==> src/rtl/vram_fetch_arbiter_pkg.sv <==
// Shared PPU VRAM types: ownership/state encoding and bus widths.
package vram_fetch_arbiter_pkg;

    localparam int unsigned VRAM_ADDR_W = 16;
    localparam int unsigned VRAM_DATA_W = 8;
    localparam int unsigned TIMER_W     = 4;

    typedef enum logic [1:0] {
        OWNER_NONE = 2'd0,
        OWNER_BG   = 2'd1,
        OWNER_SPR  = 2'd2
    } vram_owner_t;

endpackage

==> src/rtl/vram_fetch_arbiter_grant_timer.sv <==
// Loadable up-counter with clear and enable; tc_out flags the cycle whose edge reaches TIMEOUT.
module vram_fetch_arbiter_grant_timer
    import vram_fetch_arbiter_pkg::*;
#(
    parameter int unsigned TIMEOUT = 15
) (
    input  logic               clk_in,
    input  logic               rst_in,
    input  logic               clr_in,
    input  logic               load_in,
    input  logic [TIMER_W-1:0] load_val_in,
    input  logic               en_in,
    output logic               tc_out
);

    localparam logic [TIMER_W-1:0] TcVal = TIMER_W'(TIMEOUT - 1);

    logic [TIMER_W-1:0] count_q;

    always_ff @(posedge clk_in) begin
        if (rst_in || clr_in) begin
            count_q <= '0;
        end else if (load_in) begin
            count_q <= load_val_in;
        end else if (en_in) begin
            count_q <= count_q + 1'b1;
        end
    end

    // Asserted while the upcoming increment would land on TIMEOUT.
    assign tc_out = en_in && (count_q == TcVal);

endmodule

==> src/rtl/vram_fetch_arbiter.sv <==
// Arbitrates the single VRAM read port between background and sprite fetchers (sprite wins),
// holding each grant until data returns or the grant timer expires.
module vram_fetch_arbiter
    import vram_fetch_arbiter_pkg::*;
#(
    parameter int unsigned TIMEOUT = 15
) (
    input  logic                   clk_in,
    input  logic                   rst_in,
    input  logic                   tclk_in,
    input  logic [VRAM_ADDR_W-1:0] bg_addr_in,
    input  logic                   bg_req_in,
    input  logic [VRAM_ADDR_W-1:0] spr_addr_in,
    input  logic                   spr_req_in,
    input  logic                   sprite_detected_in,
    output logic                   mem_free_out,
    output logic [VRAM_ADDR_W-1:0] vram_addr_out,
    output logic                   vram_req_out,
    input  logic [VRAM_DATA_W-1:0] vram_data_in,
    input  logic                   vram_data_valid_in,
    output logic [VRAM_DATA_W-1:0] bg_data_out,
    output logic                   bg_valid_out,
    output logic [VRAM_DATA_W-1:0] spr_data_out,
    output logic                   spr_valid_out,
    output logic                   timeout_err_out
);

    vram_owner_t state_q;
    logic        idle;
    logic        grant_spr;
    logic        grant_bg;
    logic        timer_tc;

    assign idle      = (state_q == OWNER_NONE);
    assign grant_spr = idle && tclk_in && spr_req_in;
    assign grant_bg  = idle && tclk_in && !spr_req_in && bg_req_in && !sprite_detected_in;

    // Low while a background fetch is outstanding or could be started.
    assign mem_free_out = !((state_q == OWNER_BG) || (idle && bg_req_in && !sprite_detected_in));

    vram_fetch_arbiter_grant_timer #(
        .TIMEOUT (TIMEOUT)
    ) u_grant_timer (
        .clk_in      (clk_in),
        .rst_in      (rst_in),
        .clr_in      (grant_spr || grant_bg),
        .load_in     (1'b0),
        .load_val_in ('0),
        .en_in       (!idle),
        .tc_out      (timer_tc)
    );

    always_ff @(posedge clk_in) begin
        if (rst_in) begin
            state_q         <= OWNER_NONE;
            vram_addr_out   <= '0;
            vram_req_out    <= 1'b0;
            bg_data_out     <= '0;
            bg_valid_out    <= 1'b0;
            spr_data_out    <= '0;
            spr_valid_out   <= 1'b0;
            timeout_err_out <= 1'b0;
        end else begin
            vram_req_out  <= 1'b0;
            bg_valid_out  <= 1'b0;
            spr_valid_out <= 1'b0;
            case (state_q)
                OWNER_NONE: begin
                    if (grant_spr) begin
                        state_q       <= OWNER_SPR;
                        vram_addr_out <= spr_addr_in;
                        vram_req_out  <= 1'b1;
                    end else if (grant_bg) begin
                        state_q       <= OWNER_BG;
                        vram_addr_out <= bg_addr_in;
                        vram_req_out  <= 1'b1;
                    end
                end
                OWNER_BG, OWNER_SPR: begin
                    // Data arriving on the expiry edge still counts as a return.
                    if (vram_data_valid_in) begin
                        state_q <= OWNER_NONE;
                        if (state_q == OWNER_SPR) begin
                            spr_data_out  <= vram_data_in;
                            spr_valid_out <= 1'b1;
                        end else begin
                            bg_data_out  <= vram_data_in;
                            bg_valid_out <= 1'b1;
                        end
                    end else if (timer_tc) begin
                        state_q         <= OWNER_NONE;
                        timeout_err_out <= 1'b1;
                    end
                end
                default: state_q <= OWNER_NONE;
            endcase
        end
    end

endmodule
==> config.mk <==
export PLATFORM = asap7
export DESIGN_NAME = vram_fetch_arbiter
export DESIGN_NICKNAME = d
export VERILOG_FILES = /design/src/rtl/vram_fetch_arbiter_pkg.sv /design/src/rtl/vram_fetch_arbiter_grant_timer.sv /design/src/rtl/vram_fetch_arbiter.sv
export SDC_FILE = /design/constraint.sdc
export NUM_CORES = 1
export LEC_CHECK = 0
export BUFFER_PORTS_ARGS = -buffer_cell BUFx2_ASAP7_75t_R
export CAP_MARGIN = 20
export CORE_ASPECT_RATIO = 1.75
export CORE_MARGIN = 2
export CORE_UTILIZATION = 45
export CORNER = BC
export DETAILED_ROUTE_END_ITERATION = 7
export PLACE_DENSITY = 0.73
export SLEW_MARGIN = 10
export SYNTH_ARGS = -nofsm -noshare
export SYNTH_HDL_FRONTEND = slang
export SYNTH_SLANG_ARGS = --single-unit
==> constraint.sdc <==
# times in ps, capacitances in fF
create_clock -name clk_in -period 184 [get_ports clk_in]
set_clock_uncertainty 10 [all_clocks]
set_input_delay 18.4 -clock clk_in [delete_from_list [all_inputs] [get_ports clk_in]]
set_output_delay 18.4 -clock clk_in [all_outputs]
set_load 2 [all_outputs]
* Yosys cells after proc, flatten, opt, wreduce, memory -nomap -nowiden
Index checks and enable logic that the tools add are counted.
Storage, ports and cells: flip-flop bits (word level) 42, input port bits 47, logic and storage cells 55
Cells by class: add/subtract/negate cells 1, eq/ne operators 5, muxes and demuxes 11, bitwise operators 4, reductions and logical operators 25
Operator list (number):
- $mux W16 | 2
- $reduce_and A3 Y1 | 3
- $logic_and A1 B1 Y1 | 8
- $mux W2 | 4
- $add A4 B1 Y4 const B | 1
- $eq A4 B4 Y1 const B | 1
- $logic_not A1 Y1 | 4
- $mux W1 | 4
- $not A1 Y1 | 4
- $pmux W2 S2 | 1
- $reduce_and A2 Y1 | 2
- $reduce_or A2 Y1 | 2
- $logic_or A1 B1 Y1 | 3
- $ne A3 B1 Y1 const B | 1
- $ne A3 B3 Y1 const B | 1
- $reduce_or A3 Y1 | 1
- $eq A2 B1 Y1 const B | 1
- $eq A2 B2 Y1 const B | 1
- $logic_not A2 Y1 | 1
- $reduce_bool A2 Y1 | 1

* Longest topological paths before layout
Gate-level depths: netlist (run 1).
word-level depth 8, mapped depth 6

* Cells and area by module
Synthesis (run 1) repeated with hierarchy kept, for this count alone.
Second synthesis, totals: cells, all modules 226, area total of the unflattened synthesis 29.627 sq um
Modules (own cells, without submodules):
- vram_fetch_arbiter | instances 1, cells each 195, area each 25.821 sq um
- vram_fetch_arbiter_grant_timer | instances 1, cells each 31, area each 3.805 sq um

* Worst setup path before layout (run 1)
OpenSTA, ideal clock, no wires.
kind register to register, start point register state_q[0], end point register spr_data_out[6], setup time 15.2 ps, data arrival time 146.3 ps, slack 12.5 ps, stages on the path, launching flop included 7, period minus slack after synthesis 171.5 ps, path through DFFHQNx1 > INVx1 > OR3x1 > BUFx3 > BUFx4f > NAND2x1 > OA211x2
On the way: longest elaborated chain between the ends 3
RTL lines:
- from (decl) | RTL line vram_fetch_arbiter.sv:28 | vram_owner_t state_q;
- from (signal assigned) | RTL line vram_fetch_arbiter.sv:55 | state_q <= OWNER_NONE;
- from (signal assigned) | RTL line vram_fetch_arbiter.sv:70 | state_q <= OWNER_SPR;
- from (signal assigned) | RTL line vram_fetch_arbiter.sv:74 | state_q <= OWNER_BG;
- $eq A2 B1 Y1 or $eq A2 B2 Y1 (tied branches) | RTL line vram_fetch_arbiter.sv:67, vram_fetch_arbiter.sv:83
- $reduce_or A2 Y1 | RTL line vram_fetch_arbiter.sv:67 | case (state_q)
- $reduce_and A3 Y1 (no source line) (*)
- to (signal assigned) | RTL line vram_fetch_arbiter.sv:84 | spr_data_out <= vram_data_in;
- to (decl) | RTL line vram_fetch_arbiter.sv:23 | output logic [VRAM_DATA_W-1:0] spr_data_out,
Every way passes the cells marked *; elsewhere a longest branch is shown, timed or not. A chain may end at the register's enable or synchronous reset.

* Worst setup path in the final report (run 1)
start point register state_q[0], end point register vram_addr_out[12]
On the way: longest elaborated chain between the ends 7
RTL lines:
- $logic_not A2 Y1 (*) | RTL line vram_fetch_arbiter.sv:34, vram_fetch_arbiter.sv:67
- $logic_and A1 B1 Y1 | RTL line vram_fetch_arbiter.sv:35, vram_fetch_arbiter.sv:36
- $logic_and A1 B1 Y1 (3 in series) | RTL line vram_fetch_arbiter.sv:36 | assign grant_bg = idle && tclk_in && !spr_req_in && bg_req_in && !sprite_detected_in;
- $reduce_bool A2 Y1 (no source line)
- $reduce_and A2 Y1 (no source line)
- to (signal assigned) | RTL line vram_fetch_arbiter.sv:71 | vram_addr_out <= spr_addr_in;
- to (signal assigned) | RTL line vram_fetch_arbiter.sv:75 | vram_addr_out <= bg_addr_in;
- to (decl) | RTL line vram_fetch_arbiter.sv:17 | output logic [VRAM_ADDR_W-1:0] vram_addr_out,
Marks and branches as above.

==> results of run 1 <==
## per-layer routing
metal  up-vias  track usage [%]  wire [um]
M7           -                0          0
M6           0                0          0
M5           0             2.25         40
M4          38             3.98         99
M3         164             11.9        329
M2        1253             11.4        264
M1        1044                -          -
## stage by stage
| stage | cell area [sq um] | utilization, % | setup WS (ps) | cells | hold WS, ps |
|---|---|---|---|---|---|
| after floorplan | 29.6 | - | 12.5 | 228 | 15.4 |
| after global placement | 37.1 | 58.3 | 7.68 | 382 | 26.4 |
| after detailed placement | 37.1 | 58.3 | 7.26 | 382 | 26.9 |
| after CTS | 42.7 | 67.1 | 4.43 | 454 | 0.171 |
| after global routing | 42.8 | 67.2 | 3.38 | 455 | 1.03 |
| final | 42.8 | 67.2 | 4.87 | 455 | 0.884 |
## registers in the layout, indices dropped and copies added (netlist names)
register	count
bg_data_out	8
bg_valid_out	1
spr_data_out	8
spr_valid_out	1
state_q	2
timeout_err_out	1
u_grant_timer.count_q	4
vram_addr_out	16
vram_req_out	1
## power by group through the flow
stage          registers, mW  logic [mW]  clock network [mW]
2_1_floorplan          0.395       0.100                   0
3_3_place_gp           0.396       0.149                   0
3_5_place_dp           0.395       0.150                   0
4_1_cts                0.382       0.180               0.231
5_1_grt                0.384       0.189               0.242
6_report               0.383       0.180               0.227
## Yosys cell counts (3+ instances only)
cell | count | area [sq um]
OA211x2 | 31 | 3.62
INVx1 | 58 | 2.54
DFFHQNx1 | 42 | 12.2
AOI221x1 | 15 | 3.06
BUFx2 | 4 | 0.292
AO21x1 | 3 | 0.262
OR3x1 | 4 | 0.350
BUFx3 | 7 | 0.612
NOR2x1 | 4 | 0.350
NAND2x1 | 35 | 3.06
AND3x1 | 6 | 0.525
## area by class of cell
| class | count | area share, % |
|---|---|---|
| multi-input cells | 113 | 30.9 |
| flip-flops and latches | 42 | 28.6 |
| repair buffers | 156 | 27.2 |
| inverters | 58 | 5.93 |
| well taps | 78 | 5.32 |
| clock buffers | 7 | 1.94 |
| clock inverters | 1 | 0.170 |
## cells by family (layout without fill, tap and decap cells)
| group | after synthesis | in the layout | share of synthesized area [%] |
|---|---|---|---|
| xor gates and xnor gates | 3 | 3 | 1.63 |
| AOI/OAI and AO/OA | 54 | 54 | 25.7 |
| and+or+nand+nor | 56 | 56 | 17.4 |
| buffers and inverters | 73 | 222 | 13.9 |
| DFF | 42 | 42 | 41.4 |
## what timing repair did
item / 4_1_cts / 5_1_grt
pin swaps: 0 / 1
endpoints found under the setup margin: 1 / 1
endpoints found under the hold margin: 32 / 1
hold buffers: 63 / 1
setup buffers: 1 / 0
## worst min-delay path: cells and delay by family
kind | cells | cell delay, ps
buffers and inverters | 2 | 34
AO/OA/AOI/OAI | 1 | 11
## path summary, 6_finish.rpt
| path | to | startpoint | slack (ps) | cells past startpoint |
|---|---|---|---|---|
| max | vram_addr_out[12] | state_q[0] | 5 | 4 |
| min | vram_addr_out[15] | rst_in | 0.9 | 3 |
| max reg2reg | vram_addr_out[12] | state_q[0] | 5 | 4 |
| min reg2reg | vram_addr_out[15] | vram_addr_out[15] | 33 | 1 |
## layout by cell type (no fill, tap or decap), drive strengths merged, types with 2 or more instances in the layout
cell,n
AND2,2
AND3,7
AND4,2
AO21,3
AOI221,15
BUF,163
DFFHQN,42
INV,59
NAND2,35
NOR2,4
OA211,31
OR3,4
OR4,2
XNOR2,2
==> run_results.csv, run 1 <==
group,metric,value,unit
clock_network,cts_root_buf,"BUFx2",
synthesis,syn_nets,275,
timing,max-slew-margin-rel,68.8,%
power_and_ir_drop,comb_power_share,22.8,%
drt,vias_per_cell,5.49,
power_and_ir_drop,netSwitchingFraction,26.7,%
power_and_ir_drop,leakage,24.4,nW
power_and_ir_drop,powerDensity,18500,mW/mm^2
power_and_ir_drop,total_power,790,uW
global_routing,first_global_vias,2481,
critical_path,crit_chain,"AND2x4 -> AND3x4 -> OA211x2 -> AOI221x1",
synthesis,yosysWarnings,1,
timing,tightest_slew,99.9,ps
power_and_ir_drop,power.internal,579,uW
drt,drt-wirelength-per-cell,1.61,um
power_and_ir_drop,p_seq_share,48.4,%
timing,setup_tns,0,ps
critical_path,critPathMaxFanout,31,
die,rows,39,
die,die-width,10.1,um
critical_path,max_stage_delay,49,ps
global_routing,grt-ovfl-total,0,
placement,place_congestion,0.530,
global_routing,grt_pass1_wl,1160,um
die,start_util,46.4,%
timing,timing_hold_violations_final,0,
power_and_ir_drop,ir_drop,5.32,mV
synthesis,avgSynthCellArea,0.130,sq um
placement,io_buffer_count,83,
final_layout,multi_input_area,13.2,sq um
synthesis,synthArstFlopShare,0,%
final_layout,nets,423,
worst_hold_path,min_path_type,"in -> reg",
clock_network,numCtsBuffers,5,
clock_network,ctsHtreeMaxLevel,2,
die,core_area,63.7,sq um
critical_path,arrival,197,ps
drt,first_iter_violations,52,
timing,slew_violations,0,
drt,vias,2499,
power_and_ir_drop,p_switching,211,uW
synthesis,ys.flop_type,"DFFHQNx1",
power_and_ir_drop,clockPowerShare,28.7,%
critical_path,cpMaxStageDelayCell,"DFFHQNx1",
drt,drtPass1Iterations,4,
clock_network,ctsResizeCount,0,
final_layout,area_growth,44.7,%
clock_network,cts_tree,"built",
drt,ant_nets,0,
synthesis,seq_area_frac_synth,41.4,%
run,drv_cap,0,
critical_path,worst-path-buf-inv,0,
global_routing,grt_max_degree,32,
timing,timing.final.crit_period,179,ps
synthesis,yosysUniqueCellTypes,26,
final_layout,nFillCells,309,
timing,setup_violations,0,
critical_path,criticalPathCategory,"reg -> reg",
synthesis,syn_inst,228,
placement,dpl.hpwl,519,um
clock_network,clk_pin_slew,28,ps
global_routing,grt_use_total,6.01,%
die,die_y,14.7,um
timing,fmax,5580,MHz
final_layout,final_layout_size_suffix_gt1_share,53.8,%
clock_network,clock_path_buffers,2,
critical_path,required,202,ps
synthesis,ys_seq_elements,42,
clock_network,clkLatencyLatePin,39,ps
critical_path,start_kind,"flop",
critical_path,end_kind,"flop",
die,io_pins,84,
drt,wirelength,734,um
clock_network,cts.sinks,42,
status,status,"finished clean",
critical_path,critPathTopFamily,"simple AND/OR/NAND/NOR gates",
final_layout,regArea,12.2,sq um
final_layout,antenna_cells,0,
timing,period_share,97.4,%
drt,remaining_drc_errors,0,
timing,rsz0062_at_grt,"no",
synthesis,syn_area,29.6,sq um
die,dieArea,149,sq um
Power figures use the tool's default switching activity.
==> run 2, diff against run 1 <==
Settings changed: CORE_UTILIZATION 45 to 50, PLACE_DENSITY 0.73 to 0.79.
==> run_results.csv, run 2 (synthesis gave the netlist of run 1 again) <==
group,metric,value,unit
clock_network,numCtsBuffers,5,
timing,setup_violations,0,
clock_network,cts_root_buf,"BUFx2",
drt,vias_per_cell,5.64,
final_layout,top_register,"vram_addr_out",
clock_network,cts_setup_buffers,0,
status,status,"finished clean",
die,start_util,51.7,%
global_routing,first_global_vias,2567,
critical_path,required,202,ps
final_layout,regArea,12.2,sq um
critical_path,arrival,196,ps
placement,io_buffer_count,83,
timing,period_share,96.8,%
timing,rsz0062_at_grt,"no",
critical_path,cpMaxStageDelayCell,"DFFHQNx1",
drt,wirelength,754,um
clock_network,ctsHtreeMaxLevel,2,
die,io_pins,84,
critical_path,max_stage_delay,49,ps
drt,drtPass1Iterations,3,
timing,max-slew-margin-rel,68.4,%
power_and_ir_drop,leakage,24.3,nW
final_layout,top_regs,"vram_addr_out x16, bg_data_out x8, spr_data_out x8",
worst_hold_path,hold-path-cell-count,3,
drt,first_iter_violations,61,
final_layout,nFillCells,279,
worst_hold_path,min_path_type,"in -> reg",
global_routing,grt_pass1_wl,1240,um
final_layout,area_growth,43.9,%
timing,tightest_slew,101,ps
die,die-width,9.81,um
power_and_ir_drop,ir_drop,13.2,mV
final_layout,largest_reg_flops,16,
placement,dpl.hpwl,537,um
critical_path,start_kind,"flop",
critical_path,criticalPathCategory,"reg -> reg",
final_layout,final_cell_count_no_fill,450,
die,rows,37,
drt,ant_nets,0,
drt,drt-wirelength-per-cell,1.68,um
placement,dp.cells,379,
die,die_y,14.2,um
timing,finalHoldWorstSlack,2.28,ps
placement,place_congestion,0.531,
power_and_ir_drop,powerDensity,18400,mW/mm^2
timing,setup_tns,0,ps
timing,timing.final.crit_period,178,ps
drt,vias,2537,
global_routing,grt_use_total,6.72,%
clock_network,ctsResizeCount,0,
critical_path,rrSetupSlack,6,ps
clock_network,clkLatencyLatePin,39,ps
clock_network,cts.sinks,42,
final_layout,nets,423,
timing,fmax,5620,MHz
final_layout,final_common_cell,"BUFx2",
timing,slew_violations,0,
drt,remaining_drc_errors,0,
placement,dp_slack,10.6,ps
critical_path,reg2regPathDepth,4,
final_layout,final_layout_size_suffix_gt1_share,53.7,%
die,core_area,57.2,sq um
critical_path,critPathMaxFanout,31,
final_layout,layout_common_cells,"BUFx2, INVx1, DFFHQNx1, NAND2x1, OA211x2",
power_and_ir_drop,total_power,783,uW
timing,worst_slack,5.96,ps
clock_network,cts_tree,"built",
global_routing,grt-ovfl-total,0,
global_routing,grt_max_degree,32,
final_layout,antenna_cells,0,
run,drv_cap,0,
final_layout,multi_input_area,13.2,sq um
critical_path,crit_chain,"AND2x4 -> AND3x4 -> OA211x2 -> AOI221x1",
critical_path,end_kind,"flop",
timing,timing_hold_violations_final,0,
die,dieArea,139,sq um
clock_network,clk_pin_slew,28,ps
clock_network,clock_path_buffers,2,
==> run 2: layout make-up <==
type	instances	share of cell area (%)
clock buffers	7	1.95
inverters	58	5.96
multi-input cells	113	31.0
flip-flops and latches	42	28.8
well taps	74	5.07
repair buffers	156	27.2
==> run 2: layer usage <==
metal  routed length, um  track usage, %  up-vias
M7                     0               0        -
M1                     -               -     1043
M6                     0               0        0
M5                    39            2.51        0
M3                   354            13.3      166
M2                   268            12.9     1295
M4                    92            4.20       33
==> run 2: critical path: cells and delay by family, from the launching register on <==
kind	cells	cell delay [ps]
AO/OA/AOI/OAI	2	45
AND/OR/NAND/NOR	2	56
flip-flops	1	49
==> run 2: path summary, 6_finish.rpt <==
path | from | to
max | state_q[0] | vram_addr_out[12]
min | rst_in | bg_valid_out
max reg2reg | state_q[0] | vram_addr_out[12]
min reg2reg | vram_addr_out[15] | vram_addr_out[15]
==> run 2: through the flow <==
step | cell area (sq um) | util [%]
floorplan | 29.6 | -
global placement | 37.0 | 64.8
detailed placement | 37.0 | 64.8
CTS | 42.5 | 74.3
global route | 42.5 | 74.4
finish | 42.5 | 74.4
==> run 2: what timing repair did <==
item	4_1_cts	5_1_grt
endpoints found under the setup margin	0	4
endpoints found under the hold margin	32	1
hold buffers	63	1
==> run 2: where the power goes <==
part	switching, mW	total (mW)	internal (mW)
clock network	0.110	0.221	0.110
registers	0.0142	0.383	0.368
logic	0.0834	0.179	0.0960
total	0.208	0.783	0.575
==> run 3, diff against run 2 <==
Settings changed: ABC_AREA from default to 1, CTS_CLUSTER_SIZE from default to 28.
==> run_results.csv, run 3 <==
group,metric,value,unit
placement,dpl.hpwl,539,um
die,io_pins,84,
clock_network,ctsHtreeMaxLevel,2,
timing,rsz0062_at_grt,"yes",
synthesis,seq_area_frac_synth,40.6,%
placement,io_buffer_count,83,
clock_network,clkLatencyLatePin,40,ps
final_layout,final_common_cell,"BUFx2",
clock_network,cts_tree,"built",
synthesis,synthArstFlopShare,0,%
critical_path,criticalPathCategory,"reg -> out",
synthesis,ys.flop_type,"DFFHQNx1",
global_routing,grt-ovfl-total,0,
timing,setup_violations,2,
global_routing,m3_usage,12.7,%
global_routing,grt_pass1_wl,1140,um
placement,place_congestion,0.502,
timing,finalHoldWorstSlack,4.47,ps
synthesis,syn_inst,259,
global_routing,use_m2,10.5,%
drt,wirelength,703,um
drt,remaining_drc_errors,0,
global_routing,first_global_vias,2533,
drt,first_iter_violations,26,
die,dieArea,141,sq um
synthesis,avgSynthCellArea,0.117,sq um
synthesis,synthTopCellsByArea,"DFFHQNx1, OAI21x1, OA21x2, NAND2x1, INVx1",
power_and_ir_drop,leakage,27.5,nW
run,drv_cap,0,
drt,vias_per_cell,5.07,
timing,max-slew-margin-rel,85.9,%
timing,period_share,103,%
final_layout,nets,459,
drt,drtPass1Iterations,3,
synthesis,syn_area,30.2,sq um
final_layout,post-route-util,76.8,%
die,start_util,52.3,%
final_layout,antenna_cells,0,
synthesis,synthTopCellsByCount,"INVx1, DFFHQNx1, NAND2x1, OAI21x1, OA21x2",
global_routing,top_usage_layer,"M3",
final_layout,top_register,"vram_addr_out",
drt,ant_nets,0,
clock_network,numCtsBuffers,5,
final_layout,largest_reg_flops,16,
power_and_ir_drop,ir_drop,14.9,mV
global_routing,grt_max_degree,22,
worst_hold_path,min_path_type,"in -> reg",
timing,timing_hold_violations_final,0,
final_layout,area_growth,46.9,%
final_layout,top_regs,"vram_addr_out x16, bg_data_out x8, spr_data_out x8",
power_and_ir_drop,total_power,882,uW
critical_path,end_kind,"output pin",
timing,timing.final.crit_period,189,ps
clock_network,clock_path_buffers,2,
placement,dp_slack,-4.79,ps
synthesis,yosysTopAreaCellShare,40.6,%
die,die_y,14.3,um
critical_path,critPathMaxFanout,4,
clock_network,cts_root_buf,"BUFx2",
die,die-width,9.87,um
die,core_area,57.7,sq um
critical_path,required,156,ps
status,status,"finished with violations",
timing,tightest_slew,45.1,ps
final_layout,final_layout_size_suffix_gt1_share,49.4,%
synthesis,synth_top_cell_by_area,"DFFHQNx1",
synthesis,syn_nets,306,
critical_path,arrival,161,ps
clock_network,clk_pin_slew,27,ps
timing,slew_violations,0,
drt,vias,2471,
critical_path,reg2regPathDepth,8,
global_routing,grt_use_total,6.12,%
clock_network,cts.sinks,42,
synthesis,yosysUniqueCellTypes,17,
timing,worst_slack,-5.49,ps
power_and_ir_drop,powerDensity,19900,mW/mm^2
worst_hold_path,hold-path-cell-count,6,
placement,detailed_place.area,38.9,sq um
final_layout,layout_common_cells,"BUFx2, INVx1, DFFHQNx1, NAND2x1, OAI21x1",
drt,drt-wirelength-per-cell,1.44,um
final_layout,finish.instance_area,44.3,sq um
die,rows,37,
synthesis,post-synth-top-count-cell,"INVx1",
synthesis,ys_seq_elements,42,
status,violations,"setup timing",
timing,fmax,5280,MHz
synthesis,yosysWarnings,1,
global_routing,grt_use_m4,4.02,%
critical_path,start_kind,"flop",
[run 3: cell count changes after synthesis, sizes merged, moves of 11 or more]
cell / previous run / this run
OA21: 1 / 32
NOR2: 4 / 15
INV: 58 / 71
AOI221: 15 / 0
OAI21: 1 / 35
OA211: 31 / 0
[run 3: repair_timing]
item	in CTS	in global routing
cloned	0	1
endpoints found under the setup margin	9	10
setup buffers	4	1
hold endpoints to repair	36	0
resized for setup	0	3
hold buffers	53	0
pin swaps	2	1
[run 3: worst paths after layout]
path                     from                        to  slack [ps]
max                state_q[0]              mem_free_out          -5
min             bg_addr_in[8]          vram_addr_out[8]           4
max reg2reg        state_q[1]  u_grant_timer.count_q[2]          -1
min reg2reg  vram_addr_out[7]          vram_addr_out[7]          26
[run 3: kinds of logic after synthesis]
group                  share of synthesized area (%)
flip-flops                                      40.6
AO/OA/AOI/OAI                                   26.6
XOR/XNOR                                       0.531
buffers and inverters                           12.5
AND/OR/NAND/NOR                                 19.9
[run 3: stage by stage]
| step | TNS, ps | instances |
|---|---|---|
| final | -6.63 | 487 |
| after detailed placement | -60.1 | 420 |
| after global placement | -11.4 | 420 |
| after CTS | -5.98 | 485 |
| after global routing | -22.3 | 487 |
| after floorplan | -96.9 | 259 |
[run 3: cell type report]
| cell class | count | area [sq um] |
|---|---|---|
| Multi-Input combinational cell | 138 | 14.2 |
| Fill cell | 268 | 13.4 |
| Sequential cell | 42 | 12.3 |
| Timing Repair Buffer | 154 | 11.8 |
| Inverter | 71 | 3.11 |
| Tap cell | 74 | 2.16 |
| Clock buffer | 8 | 0.787 |
[run 3: layer usage]
layer  wire length [um]  vias up
M7                    0        -
M1                    -     1084
M2                  231     1210
M5                   38        0
M4                   85       39
M6                    0        0
M3                  347      138
[run 3: worst max-delay path: stages (launching register included)]
cell      delay, ps
DFFHQNx2         50
BUFx3            20
NOR2x1           12
BUFx3            16
NOR2x1            7
BUFx2            16
[run 3: where the power goes]
| group | internal, mW | switching (mW) | total [mW] | leakage (nW) |
|---|---|---|---|---|
| sequential | 0.386 | 0.0158 | 0.402 | 6.97 |
| clock | 0.0934 | 0.110 | 0.203 | 0.576 |
| combinational | 0.136 | 0.142 | 0.277 | 20.0 |
| total | 0.615 | 0.267 | 0.882 | 27.5 |
